File: src/rtl/sram_byte_streamer.sv
// sram_byte_streamer: reads consecutive SRAM words and hands them out one
// byte lane at a time over a valid/ready link, with optional block pauses,
// a frame-length stop and a synchronous restart.
module sram_byte_streamer #(
  parameter int unsigned DATA_W      = 16,
  parameter int unsigned BYTE_W      = 8,
  parameter int unsigned ADDR_W      = 19,
  parameter int unsigned CNT_W       = 20,
  parameter int unsigned TOTAL_BYTES = 200000,
  parameter int unsigned PAUSE_WORDS = 512,
  parameter int unsigned RD_LAT      = 1,
  parameter int unsigned MSB_FIRST   = 1
) (
  input  logic              clk,
  input  logic              rst_n,
  input  logic              start,
  input  logic              restart,
  input  logic              resume,
  output logic [BYTE_W-1:0] out_data,
  output logic              out_valid,
  input  logic              out_ready,
  output logic [ADDR_W-1:0] sram_addr,
  output logic              sram_sel,
  output logic              sram_rd,
  output logic              sram_wr,
  input  logic [DATA_W-1:0] sram_rdata,
  output logic              pause,
  output logic              finish,
  output logic [CNT_W-1:0]  byte_count
);

  localparam int unsigned N      = DATA_W / BYTE_W;
  localparam int unsigned IDX_W  = (N > 1) ? $clog2(N) : 1;
  localparam int unsigned LAT_W  = (RD_LAT > 1) ? $clog2(RD_LAT) : 1;
  // Divisor kept non-zero so the modulo stays legal when pausing is disabled.
  localparam int unsigned PW_DIV = (PAUSE_WORDS == 0) ? 1 : PAUSE_WORDS;

  typedef enum logic [2:0] {
    S_IDLE,
    S_READ,
    S_EMIT,
    S_PAUSE,
    S_FINISH
  } state_t;

  state_t             state_q, state_d;
  logic [IDX_W-1:0]   idx_q, idx_d;
  logic [LAT_W-1:0]   lat_q, lat_d;
  logic [DATA_W-1:0]  word_q, word_d;
  logic [ADDR_W-1:0]  addr_d;
  logic [CNT_W-1:0]   cnt_d;

  // Picks the byte lane for output position i according to the byte order.
  function automatic logic [BYTE_W-1:0] lane_sel(input logic [DATA_W-1:0] w,
                                                 input logic [IDX_W-1:0]  i);
    int unsigned lane;
    lane = (MSB_FIRST != 0) ? (N - 32'd1 - 32'(i)) : 32'(i);
    return BYTE_W'(w >> (lane * BYTE_W));
  endfunction

  assign sram_wr = 1'b0;

  // Next-state and datapath update; restart overrides everything else.
  always_comb begin
    state_d = state_q;
    idx_d   = idx_q;
    lat_d   = lat_q;
    word_d  = word_q;
    addr_d  = sram_addr;
    cnt_d   = byte_count;

    case (state_q)
      S_IDLE: begin
        if (start) state_d = S_READ;
      end
      S_READ: begin
        if (lat_q == LAT_W'(RD_LAT - 1)) begin
          word_d  = sram_rdata;
          idx_d   = '0;
          lat_d   = '0;
          state_d = S_EMIT;
        end else begin
          lat_d = lat_q + LAT_W'(1);
        end
      end
      S_EMIT: begin
        if (out_ready) begin
          cnt_d = byte_count + CNT_W'(1);
          idx_d = idx_q + IDX_W'(1);
          if (cnt_d == CNT_W'(TOTAL_BYTES)) begin
            state_d = S_FINISH;
          end else if (idx_q == IDX_W'(N - 1)) begin
            idx_d  = '0;
            addr_d = sram_addr + ADDR_W'(1);
            if ((PAUSE_WORDS != 0) && ((32'(addr_d) % PW_DIV) == 32'd0))
              state_d = S_PAUSE;
            else if (start)
              state_d = S_READ;
            else
              state_d = S_IDLE;
          end
        end
      end
      S_PAUSE: begin
        if (resume) state_d = start ? S_READ : S_IDLE;
      end
      S_FINISH: begin
        state_d = S_FINISH;
      end
      default: begin
        state_d = S_IDLE;
      end
    endcase

    if (restart) begin
      state_d = S_IDLE;
      idx_d   = '0;
      lat_d   = '0;
      addr_d  = '0;
      cnt_d   = '0;
    end
  end

  // State, datapath and registered outputs derived from the next state.
  always_ff @(posedge clk) begin
    if (!rst_n) begin
      state_q    <= S_IDLE;
      idx_q      <= '0;
      lat_q      <= '0;
      word_q     <= '0;
      sram_addr  <= '0;
      byte_count <= '0;
      out_data   <= '0;
      out_valid  <= 1'b0;
      sram_sel   <= 1'b0;
      sram_rd    <= 1'b0;
      pause      <= 1'b0;
      finish     <= 1'b0;
    end else begin
      state_q    <= state_d;
      idx_q      <= idx_d;
      lat_q      <= lat_d;
      word_q     <= word_d;
      sram_addr  <= addr_d;
      byte_count <= cnt_d;
      out_data   <= lane_sel(word_d, idx_d);
      out_valid  <= (state_d == S_EMIT);
      sram_sel   <= (state_d == S_READ);
      sram_rd    <= (state_d == S_READ);
      pause      <= (state_d == S_PAUSE);
      finish     <= (state_d == S_FINISH);
    end
  end

endmodule

File: config.mk
export PLATFORM = ihp-sg13g2
export DESIGN_NAME = sram_byte_streamer
export DESIGN_NICKNAME = d
export VERILOG_FILES = /design/src/rtl/sram_byte_streamer.sv
export SDC_FILE = /design/constraint.sdc
export NUM_CORES = 1
export LEC_CHECK = 0
export ABC_AREA = 1
export BUFFER_PORTS_ARGS = -buffer_cell sg13g2_buf_2
export CELL_PAD_IN_SITES_DETAIL_PLACEMENT = 1
export CELL_PAD_IN_SITES_GLOBAL_PLACEMENT = 2
export CORE_MARGIN = 24
export CORE_UTILIZATION = 36
export CTS_BUF_LIST = sg13g2_buf_2
export DETAILED_ROUTE_END_ITERATION = 8
export GPL_TIMING_DRIVEN = 1
export PLACE_DENSITY = 0.81
export REMOVE_ABC_BUFFERS = 1
export SYNTH_ARGS = -nofsm -noshare
export SYNTH_HDL_FRONTEND = slang
export SYNTH_SLANG_ARGS = --single-unit
File: constraint.sdc
create_clock -name clk -period 2 [get_ports clk]
set_input_delay 0 -clock clk [delete_from_list [all_inputs] [get_ports clk]]
set_output_delay 0 -clock clk [all_outputs]
set_load 0.03 [all_outputs]
==> results of run 1 <==
-- routing by layer --
| metal | GRT usage (%) | routed length, µm |
|---|---|---|
| Metal2 | 15.22 | 7943 |
| Metal5 | 0 | 0 |
| Metal3 | 9.511 | 5859 |
| Metal4 | 0 | 88 |
-- cell type report --
| class | count | area (µm²) |
|---|---|---|
| inverters | 54 | 304.8 |
| flip-flops and latches | 70 | 3438 |
| clock inverters | 10 | 54.43 |
| tie cells | 71 | 515.3 |
| fillers | 1159 | 7902 |
| clock buffers | 17 | 154.2 |
| repair buffers | 149 | 1444 |
| multi-input cells | 252 | 2413 |
-- final timing paths --
kind / slack, ns / start / endpoint / cells after the start
worst max register to register: 0.04 / byte_count[1] / out_valid / 18
worst min register to register: 0.31 / word_q[13] / word_q[13] / 2
worst max-delay path: 0.04 / byte_count[1] / out_valid / 18
worst min-delay path: 0.25 / sram_rdata[13] / word_q[13] / 4
-- per-stage QoR --
| step | power (mW) | hold slack (ns) | instance area, µm² | instances | setup TNS (ns) |
|---|---|---|---|---|---|
| floorplan | 2.010 | 0.09635 | 6492 | 447 | 0 |
| global placement | 2.053 | 0.2100 | 7417 | 554 | 0 |
| detailed placement | 2.054 | 0.2204 | 7417 | 554 | -0.2611 |
| CTS | 2.584 | 0.2193 | 8089 | 614 | 0 |
| global route | 2.656 | 0.2207 | 8324 | 623 | -2.635 |
| finish | 2.563 | 0.2469 | 8324 | 623 | 0 |
-- registers in the layout (all words and copies together), names as in the netlist --
register,count
idx_q,1
finish,1
out_data,8
sram_addr,19
out_valid,1
state_q,2
byte_count,20
word_q,16
sram_rd,1
pause,1
-- cells by family after synthesis --
family | after synthesis | synth area share, %
simple gates | 175 | 24.50
flops | 70 | 56.27
compound gates | 68 | 10.27
buf+inv | 66 | 6.580
xor+xnor | 9 | 2.144
other cells | 2 | 0.2382
-- placed cells by master (no fill, tap or decap), drive strengths merged --
cell / count
dlygate4sd3: 21
inv: 64
a22oi: 5
and3: 1
nor4: 2
xor2: 1
o21ai: 27
nor2: 54
nor3: 36
xnor2: 8
nand4: 5
dfrbpq: 70
buf: 145
nor2b: 9
nand3: 15
nand2: 45
tielo: 1
tiehi: 70
nand2b: 8
a21oi: 36
-- worst max-delay path: stages (launching register included) --
cell,delay (ns)
sg13g2_dfrbpq_2,0.21
sg13g2_nand2_2,0.07
sg13g2_inv_2,0.04
sg13g2_nand4_1,0.16
sg13g2_nor3_2,0.11
sg13g2_buf_2,0.11
sg13g2_nand3_1,0.10
sg13g2_buf_1,0.10
sg13g2_xnor2_1,0.12
sg13g2_nor2_2,0.09
sg13g2_nand2_2,0.06
sg13g2_nor2_2,0.07
sg13g2_nand2_2,0.06
sg13g2_nor2_2,0.08
sg13g2_nand2_2,0.08
sg13g2_nand2_2,0.10
sg13g2_o21ai_1,0.12
sg13g2_inv_2,0.07
sg13g2_nor2b_1,0.09
-- power groups by stage --
stage	Sequential (mW)	Combinational [mW]	Clock, mW
detailed placement	1.95	0.106	0
global placement	1.95	0.105	0
floorplan	1.96	0.0531	0
CTS	1.91	0.132	0.540
global route	1.91	0.152	0.596
finish	1.91	0.136	0.514
-- timing repair --
action	in CTS	in global routing
pin swaps	4	10
hold endpoints to repair	30	0
hold buffers	21	0
endpoints found under the setup margin	10	26
resized for setup	7	45
setup buffers	12	10
==> impl_metrics.toml, run 1 <==
[sta]
final_min_period_over_clock_period_pct = 97.96
finalHoldViolCount = 0
drv_fanout = 1
final_period_demand_of_the_worst_path_ns = 1.959
clock.fmax_mhz = 510.4
clock_skew_ns = 0.01168
drv_slew = 0
setup_repair_after_global_routing_missed_its_margin = "yes"
final_critical_path_setup_slack_ns = 0.04090
timing.final.setup_violations = 0
tightestPinTransition_ns = 0.3279
timing.max_slew.rel_slack_pct = 86.92

[routing]
first_iter_violations = 134
remaining_number_of_nets_flagged_by_the_antenna_check_after_routing = 0
detail_route.first_pass.iterations = 4
remaining_drc_errors = 0
viasPerCell = 4.912
dr_wl_cell_um = 22.30
num_vias = 3060
drt_wl_total_um = 13890

[grt]
via_count_of_the_first_global_routing_pass = 3351
global_route_wire_length_before_repair_um = 21500
all_layer_global_routing_usage_pct = 6.023
grt_max_degree = 17
grt-ovfl-total = 0
antenna_found_initial = 0

[synth]
synth_area_leaders = "sg13g2_dfrbpq_1, sg13g2_nor2_1, sg13g2_a21oi_1, sg13g2_nor3_1, sg13g2_inv_1"
synthDistinctLibCells = 25
synth.yosys.seq_area_share_pct = 56.27
most_numerous_cell_types_in_the_synthesized_netlist = "sg13g2_dfrbpq_1, sg13g2_inv_1, sg13g2_nor2_1, sg13g2_nand2_1, sg13g2_a21oi_1"
synthCells = 390
synth.yosys.warnings = 1
postSynth.topFlopCell = "sg13g2_dfrbpq_1"
yosysMostFrequentCell = "sg13g2_dfrbpq_1"
post-synth-top-area-fraction_pct = 56.27
yosys_register_bits = 70
synthesis.area_um2 = 6095
synth_top_cell_by_area = "sg13g2_dfrbpq_1"
syn-mean-instance-area_um2 = 15.63

[clocking]
cts_num_sinks = 70
clock-root-buffer = "sg13g2_buf_2"
cts_buffers = 17
cts.path.max_buffers = 2
cts.clk_slew.worst_paths_ns = 0.06
worst_skew_pair.late_latency_ns = 0.33
h-tree-depth = 4
cts_tree = "built"

[pwr]
p_int_mw = 2.147
vdd_ir_drop_max_mv = 2.112
clock_power_share_pct = 20.0
sequentialPowerShare_pct = 74.7
p_leak_nw = 471.2
combinationalPowerShare_pct = 5.3
power_per_cell_area_nw_per_um2 = 307.9
p_sw_mw = 0.4156
sw_frac_of_total_pct = 16.21

[floorplan]
die_area_um2 = 31720
tapcell.inserted = 0
core_area_um2 = 16230
num_rows = 33
boundaryPins = 75
chipHeight_um = 178.1
die_width_um = 178.1
start_util_pct = 37.56

[run_status]
failed_checks = "max-fanout violations"
outcome = "complete, but fails checks"

[cells_and_area]
final_net_count = 637
final_layout_size_suffix_gt1_share_pct = 25.52
utilization_pct = 51.30
antenna-diode-count = 0
area.growth.synth_to_final_pct = 36.59

[placed_design]
placement.io_buffers = 73
place_worst_setup_slack_ns = -0.05917
dp.final_hpwl_um = 10340
gp_congestion = 0.4868

[worst_hold_path]
min_path_type = "in2reg"

[critical_path]
critPathMaxFanout = 5
cp-end-kind = "flip-flop"
critical_path_required_ns = 2.20
timing.critical_path.arrival_ns = 2.16
start_kind = "flip-flop"
worst-setup-path-type = "reg2reg"

[run]
max_cap_violations = 0
Power figures use the tool's default switching activity.
==> run 2, diff against run 1 <==
--- a/config.mk
+++ b/config.mk
@@ -16,6 +16,7 @@
 export GPL_TIMING_DRIVEN = 1
 export PLACE_DENSITY = 0.81
 export REMOVE_ABC_BUFFERS = 1
+export SETUP_SLACK_MARGIN = 0.3
 export SYNTH_ARGS = -nofsm -noshare
 export SYNTH_HDL_FRONTEND = slang
 export SYNTH_SLANG_ARGS = --single-unit
==> impl_metrics.toml, run 2 (synthesis gave the netlist of run 1 again) <==
[grt]
grt_max_degree = 17
all_layer_global_routing_usage_pct = 6.039
grt-ovfl-total = 0
via_count_of_the_first_global_routing_pass = 3366
antenna_found_initial = 0
global_route_wire_length_before_repair_um = 21520

[clocking]
h-tree-depth = 4
worst_skew_pair.late_latency_ns = 0.33
cts_tree = "built"
cts.path.max_buffers = 2
cts_num_sinks = 70
cts_buffers = 17
clock-root-buffer = "sg13g2_buf_2"
cts.clk_slew.worst_paths_ns = 0.06

[worst_hold_path]
min_path_type = "in2reg"
min_from = "sram_rdata[11]"
timing.hold.worst_endpoint = "word_q[11]"
holdPathStages = 4

[sta]
final_critical_path_setup_slack_ns = -0.06198
finalHoldViolCount = 0
final_period_demand_of_the_worst_path_ns = 2.062
timing.max_slew.rel_slack_pct = 86.90
timing.final.setup_violations = 1
clock.fmax_mhz = 485.0
clock_skew_ns = 0.01422
drv_fanout = 1
drv_slew = 0
tightestPinTransition_ns = 0.3284
final_min_period_over_clock_period_pct = 103.1
setup_repair_after_global_routing_missed_its_margin = "yes"

[routing]
remaining_number_of_nets_flagged_by_the_antenna_check_after_routing = 0
highest_layer = "Metal5"
route.metal3.wl_um = 5933
first_iter_violations = 140
drt_wl_total_um = 14310
detail_route.first_pass.iterations = 4
viasPerCell = 4.957
num_vias = 3133
dr_wl_cell_um = 22.65
remaining_drc_errors = 0
drt-metal2-wl_um = 8248
metal4WireLength_um = 125

[critical_path]
timing.reg2reg.setup_slack_ns = -0.06
start_kind = "flip-flop"
worst-setup-path-type = "reg2reg"
critPathMaxFanout = 3
r2r_start = "byte_count[1]"
critical_path_required_ns = 2.20
worst-r2r-cell-count = 21
worst_setup_path_startpoint = "byte_count[1]"
timing.critical_path.arrival_ns = 2.26
cp-end-kind = "flip-flop"
reg2reg_to = "byte_count[15]"

[pwr]
p_int_mw = 2.147
clock_power_share_pct = 20.1
combinationalPowerShare_pct = 5.3
p_leak_nw = 459.2
sw_frac_of_total_pct = 16.27
totalPowerFinal_mw = 2.565
vdd_ir_drop_max_mv = 2.155
sequentialPowerShare_pct = 74.6
power_per_cell_area_nw_per_um2 = 300.1
p_sw_mw = 0.4174

[floorplan]
tapcell.inserted = 0
start_util_pct = 37.56
chipHeight_um = 178.1
boundaryPins = 75
die_width_um = 178.1
core_area_um2 = 16230
num_rows = 33
die_area_um2 = 31720

[cells_and_area]
final_layout_size_suffix_gt1_share_pct = 28.80
layout.cells.most_common = "sg13g2_buf_2"
area.growth.synth_to_final_pct = 40.25
antenna-diode-count = 0
largest-register = "byte_count"
reg_top3 = "byte_count (20), sram_addr (19), word_q (16)"
most_frequent_cells_in_the_layout = "sg13g2_buf_2, sg13g2_tiehi, sg13g2_dfrbpq_1"
fillCellCount = 1154
final_net_count = 646
flip_flop_count_of_the_largest_register_after_layout = 20
utilization_pct = 52.68

[placed_design]
gp_congestion = 0.4868
dp.final_hpwl_um = 10340
placement.io_buffers = 73

[run_status]
failed_checks = "max-fanout violations, negative setup slack"
outcome = "complete, but fails checks"

[run]
max_cap_violations = 0
==> run 2: changes by cell type in the layout (fill, tap and decap cells not counted), sizes merged <==
cell,previous run,this run
buf,145,154
==> run 2: stage by stage <==
step	hold slack, ns	setup WS (ns)	cells	setup TNS [ns]	instance area, µm²
finish	0.2596	-0.06198	632	-0.06198	8548
global route	0.2333	-0.2275	632	-3.079	8548
CTS	0.2301	0.03416	620	0	8178
detailed placement	0.2204	-0.05917	554	-0.2611	7417
global placement	0.2100	0.04657	554	0	7417
floorplan	0.09635	0.03694	447	0	6492
==> run 2: final cells by class <==
cell class	instances	area, µm²	share of cell area, %
repair buffers	158	1550	18.13
clock buffers	17	154.2	1.804
flip-flops and latches	70	3438	40.23
clock inverters	10	54.43	0.6368
tie cells	71	515.3	6.028
inverters	54	335.7	3.927
multi-input cells	252	2500	29.25
==> run 2: how the worst max path moves through the flow <==
stage                endpoint  cells past startpoint
3_5_place_dp     sram_addr[6]                     18
2_1_floorplan         sram_rd                     13
6_report       byte_count[15]                     21
5_1_grt        byte_count[15]                     21
3_3_place_gp     sram_addr[9]                     17
4_1_cts          sram_addr[2]                     18
==> run 2: critical path, cell delays in order (launching register included) <==
cell and delay (ns):
sg13g2_dfrbpq_2 0.21, sg13g2_nand2_2 0.07, sg13g2_inv_2 0.04, sg13g2_nand4_1 0.16, sg13g2_nor3_2 0.11, sg13g2_buf_2 0.11, sg13g2_nand3_1 0.10, sg13g2_nor2b_1 0.12
sg13g2_nand2_2 0.08, sg13g2_xnor2_1 0.10, sg13g2_buf_1 0.10, sg13g2_buf_1 0.08, sg13g2_buf_1 0.07, sg13g2_buf_1 0.07, sg13g2_buf_2 0.07, sg13g2_buf_2 0.07
sg13g2_buf_2 0.07, sg13g2_buf_1 0.07, sg13g2_buf_2 0.09, sg13g2_buf_8 0.08, sg13g2_inv_4 0.02, sg13g2_a21oi_2 0.05
==> run 2: metal layers <==
layer / vias up / track usage (%)
Metal5: - / 0
Metal4: 2 / 0
Metal3: 34 / 9.411
Metal2: 1370 / 15.42
Metal1: 1727 / -
==> run 2: repair_timing <==
item / CTS / global route
setup buffers: 18 / 12
endpoints found under the hold margin: 31 / 0
resized for setup: 17 / 62
hold buffers: 21 / 0
pin swaps: 11 / 15
setup endpoints to repair: 25 / 33
==> run 2: power groups by stage <==
stage | Combinational (mW) | Sequential [mW] | Clock (mW)
2_1_floorplan | 0.0531 | 1.96 | 0
3_3_place_gp | 0.105 | 1.95 | 0
3_5_place_dp | 0.106 | 1.95 | 0
4_1_cts | 0.133 | 1.91 | 0.541
5_1_grt | 0.152 | 1.91 | 0.597
6_report | 0.137 | 1.91 | 0.515
==> run 3, diff against run 2 <==
--- a/config.mk
+++ b/config.mk
@@ -6,15 +6,15 @@
 export NUM_CORES = 1
 export LEC_CHECK = 0
 export ABC_AREA = 1
-export BUFFER_PORTS_ARGS = -buffer_cell sg13g2_buf_2
 export CELL_PAD_IN_SITES_DETAIL_PLACEMENT = 1
 export CELL_PAD_IN_SITES_GLOBAL_PLACEMENT = 2
 export CORE_MARGIN = 24
-export CORE_UTILIZATION = 36
+export CORE_UTILIZATION = 40
 export CTS_BUF_LIST = sg13g2_buf_2
 export DETAILED_ROUTE_END_ITERATION = 8
+export DONT_BUFFER_PORTS = 1
 export GPL_TIMING_DRIVEN = 1
-export PLACE_DENSITY = 0.81
+export PLACE_DENSITY = 0.8
 export REMOVE_ABC_BUFFERS = 1
 export SETUP_SLACK_MARGIN = 0.3
 export SYNTH_ARGS = -nofsm -noshare
==> impl_metrics.toml, run 3 (synthesis gave the netlist of run 1 again) <==
[run_status]
outcome = "complete, but fails checks"
failed_checks = "max-fanout violations"

[worst_hold_path]
min_from = "start"
min_path_type = "in2reg"

[sta]
final_min_period_over_clock_period_pct = 97.83
hold-worst-slack_ns = 0.03681
timing.max_slew.rel_slack_pct = 89.48
timing.final.setup_violations = 0
finalHoldViolCount = 0
setup_repair_after_global_routing_missed_its_margin = "yes"
clock.fmax_mhz = 511.1
final_period_demand_of_the_worst_path_ns = 1.957
setup_total_negative_slack_ns = 0
clock_skew_ns = 0.01130
drv_fanout = 1
drv_slew = 0
tightestPinTransition_ns = 0.2637

[clocking]
worst_skew_pair.late_latency_ns = 0.32
h-tree-depth = 4
cts_buffers = 17
clock-root-buffer = "sg13g2_buf_2"
cts_num_sinks = 70
cts_tree = "built"
cts.path.max_buffers = 2
cts.clk_slew.worst_paths_ns = 0.06

[grt]
global_route_wire_length_before_repair_um = 21120
antenna_found_initial = 0
via_count_of_the_first_global_routing_pass = 3160
all_layer_global_routing_usage_pct = 6.478
grt_max_degree = 17
grt-ovfl-total = 0

[critical_path]
timing.critical_path.arrival_ns = 2.13
worst_setup_path_startpoint = "byte_count[2]"
start_kind = "flip-flop"
timing.critical_path.slowest_stage_cell = "sg13g2_dfrbpq_1"
critical_path_required_ns = 2.18
critical_path_s_top_delay_family = "simple AND/OR/NAND/NOR gates"
r2r_start = "byte_count[2]"
worst-setup-path-type = "reg2reg"
worst-path-buf-inv = 3
cp-end-kind = "flip-flop"
critPathMaxStageDelay_ns = 0.20
critPathMaxFanout = 7
crit_path_cell_trace = "nand2_2, nor2_2, nand4_1, nor3_2, nand4_1, nor3_2, buf_1, buf_2, xnor2_1, nand2_1, nor2_2, nand2_2, nand2_2, buf_4, nor3_2, nor3_1"

[cells_and_area]
postLayoutCellArea_um2 = 7860
antenna-diode-count = 0
flip_flop_count_of_the_largest_register_after_layout = 20
reg_top3 = "byte_count (20), sram_addr (19), word_q (16)"
utilization_pct = 52.68
layout.cells.most_common = "sg13g2_tiehi"
most_frequent_cells_in_the_layout = "sg13g2_tiehi, sg13g2_buf_1, sg13g2_dfrbpq_1"
largest-register = "byte_count"
final_net_count = 591
area.growth.synth_to_final_pct = 28.97
final_layout_size_suffix_gt1_share_pct = 14.21

[floorplan]
tapcell.inserted = 0
die_area_um2 = 29390
chipHeight_um = 171.4
boundaryPins = 75
start_util_pct = 40.84
core_area_um2 = 14920
num_rows = 32
die_width_um = 171.4

[pwr]
power_per_cell_area_nw_per_um2 = 323.0
combinationalPowerShare_pct = 4.2
p_leak_nw = 412.7
vdd_ir_drop_max_mv = 6.489
totalPowerFinal_mw = 2.539
clock_power_share_pct = 20.0
p_sw_mw = 0.4049
sw_frac_of_total_pct = 15.95
sequentialPowerShare_pct = 75.8
p_int_mw = 2.133

[routing]
num_vias = 2944
remaining_number_of_nets_flagged_by_the_antenna_check_after_routing = 0
first_iter_violations = 142
remaining_drc_errors = 0
viasPerCell = 5.102
metal4WireLength_um = 108
drt_wl_total_um = 13550
route.metal3.wl_um = 5243
drt-metal2-wl_um = 8195
detail_route.first_pass.iterations = 4
dr_wl_cell_um = 23.48

[run]
max_cap_violations = 0

[placed_design]
dp.final_hpwl_um = 9989
placement.io_buffers = 0
gp_congestion = 0.4680
placed_area_um2 = 6846
==> run 3: changes by cell type in the layout (fill, tap and decap cells not counted), moves of 4 or more <==
cell	change
sg13g2_buf_1	+16
sg13g2_buf_2	-73
sg13g2_dlygate4sd3_1	+4
sg13g2_nand2_1	+9
sg13g2_nand2_2	-9
sg13g2_nor2_1	+7
sg13g2_nor2_2	-7
sg13g2_nor3_1	+6
sg13g2_nor3_2	-6
==> run 3: routing by layer <==
layer   share of wire (%)  track usage, %
Metal3                 39           8.996
Metal4               0.80               0
Metal2                 60           17.96
Metal5                  0               0
==> run 3: timing repair <==
action / in CTS / in global routing
pin swaps: 7 / 9
setup endpoints to repair: 24 / 33
hold buffers: 24 / 1
hold endpoints to repair: 35 / 1
setup buffers: 23 / 7
gates resized for setup: 11 / 37
==> run 3: area by class of cell <==
class | count | area [µm²]
tie | 71 | 515.3
inverter | 54 | 303.0
clock buffer | 17 | 154.2
clock inverter | 10 | 54.43
multi-input combinational | 252 | 2379
fill | 1067 | 7062
timing repair buffer | 103 | 1012
sequential | 70 | 3442
==> run 3: final timing paths <==
| path | slack [ns] | to | depth (start not counted) |
|---|---|---|---|
| worst max-delay path | 0.04 | sram_addr[9] | 16 |
| worst max register to register | 0.04 | sram_addr[9] | 16 |
| worst min-delay path | 0.04 | state_q[0] | 6 |
| worst min register to register | 0.30 | word_q[13] | 2 |
==> run 3: worst reg2reg max path, stage delays in order (launching register included) <==
cell	delay [ns]
sg13g2_dfrbpq_1	0.20
sg13g2_nand2_2	0.05
sg13g2_nor2_2	0.07
sg13g2_nand4_1	0.14
sg13g2_nor3_2	0.13
sg13g2_nand4_1	0.16
sg13g2_nor3_2	0.14
sg13g2_buf_1	0.10
sg13g2_buf_2	0.08
sg13g2_xnor2_1	0.10
sg13g2_nand2_1	0.10
sg13g2_nor2_2	0.09
sg13g2_nand2_2	0.08
sg13g2_nand2_2	0.09
sg13g2_buf_4	0.15
sg13g2_nor3_2	0.04
sg13g2_nor3_1	0.11
==> run 3: power by group through the flow <==
stage	registers [mW]	logic [mW]	clock network (mW)
floorplan	1.96	0.0531	0
global placement	1.96	0.0707	0
detailed placement	1.96	0.0721	0
CTS	1.92	0.102	0.532
global route	1.92	0.121	0.597
finish	1.92	0.106	0.508
==> run 3: stage by stage <==
step | setup WS [ns] | instances
3_3_place_gp | 0.08629 | 495
2_1_floorplan | 0.03694 | 447
3_5_place_dp | 0.02774 | 495
4_1_cts | 0.05152 | 569
6_report | 0.04339 | 577
5_1_grt | -0.1296 | 577
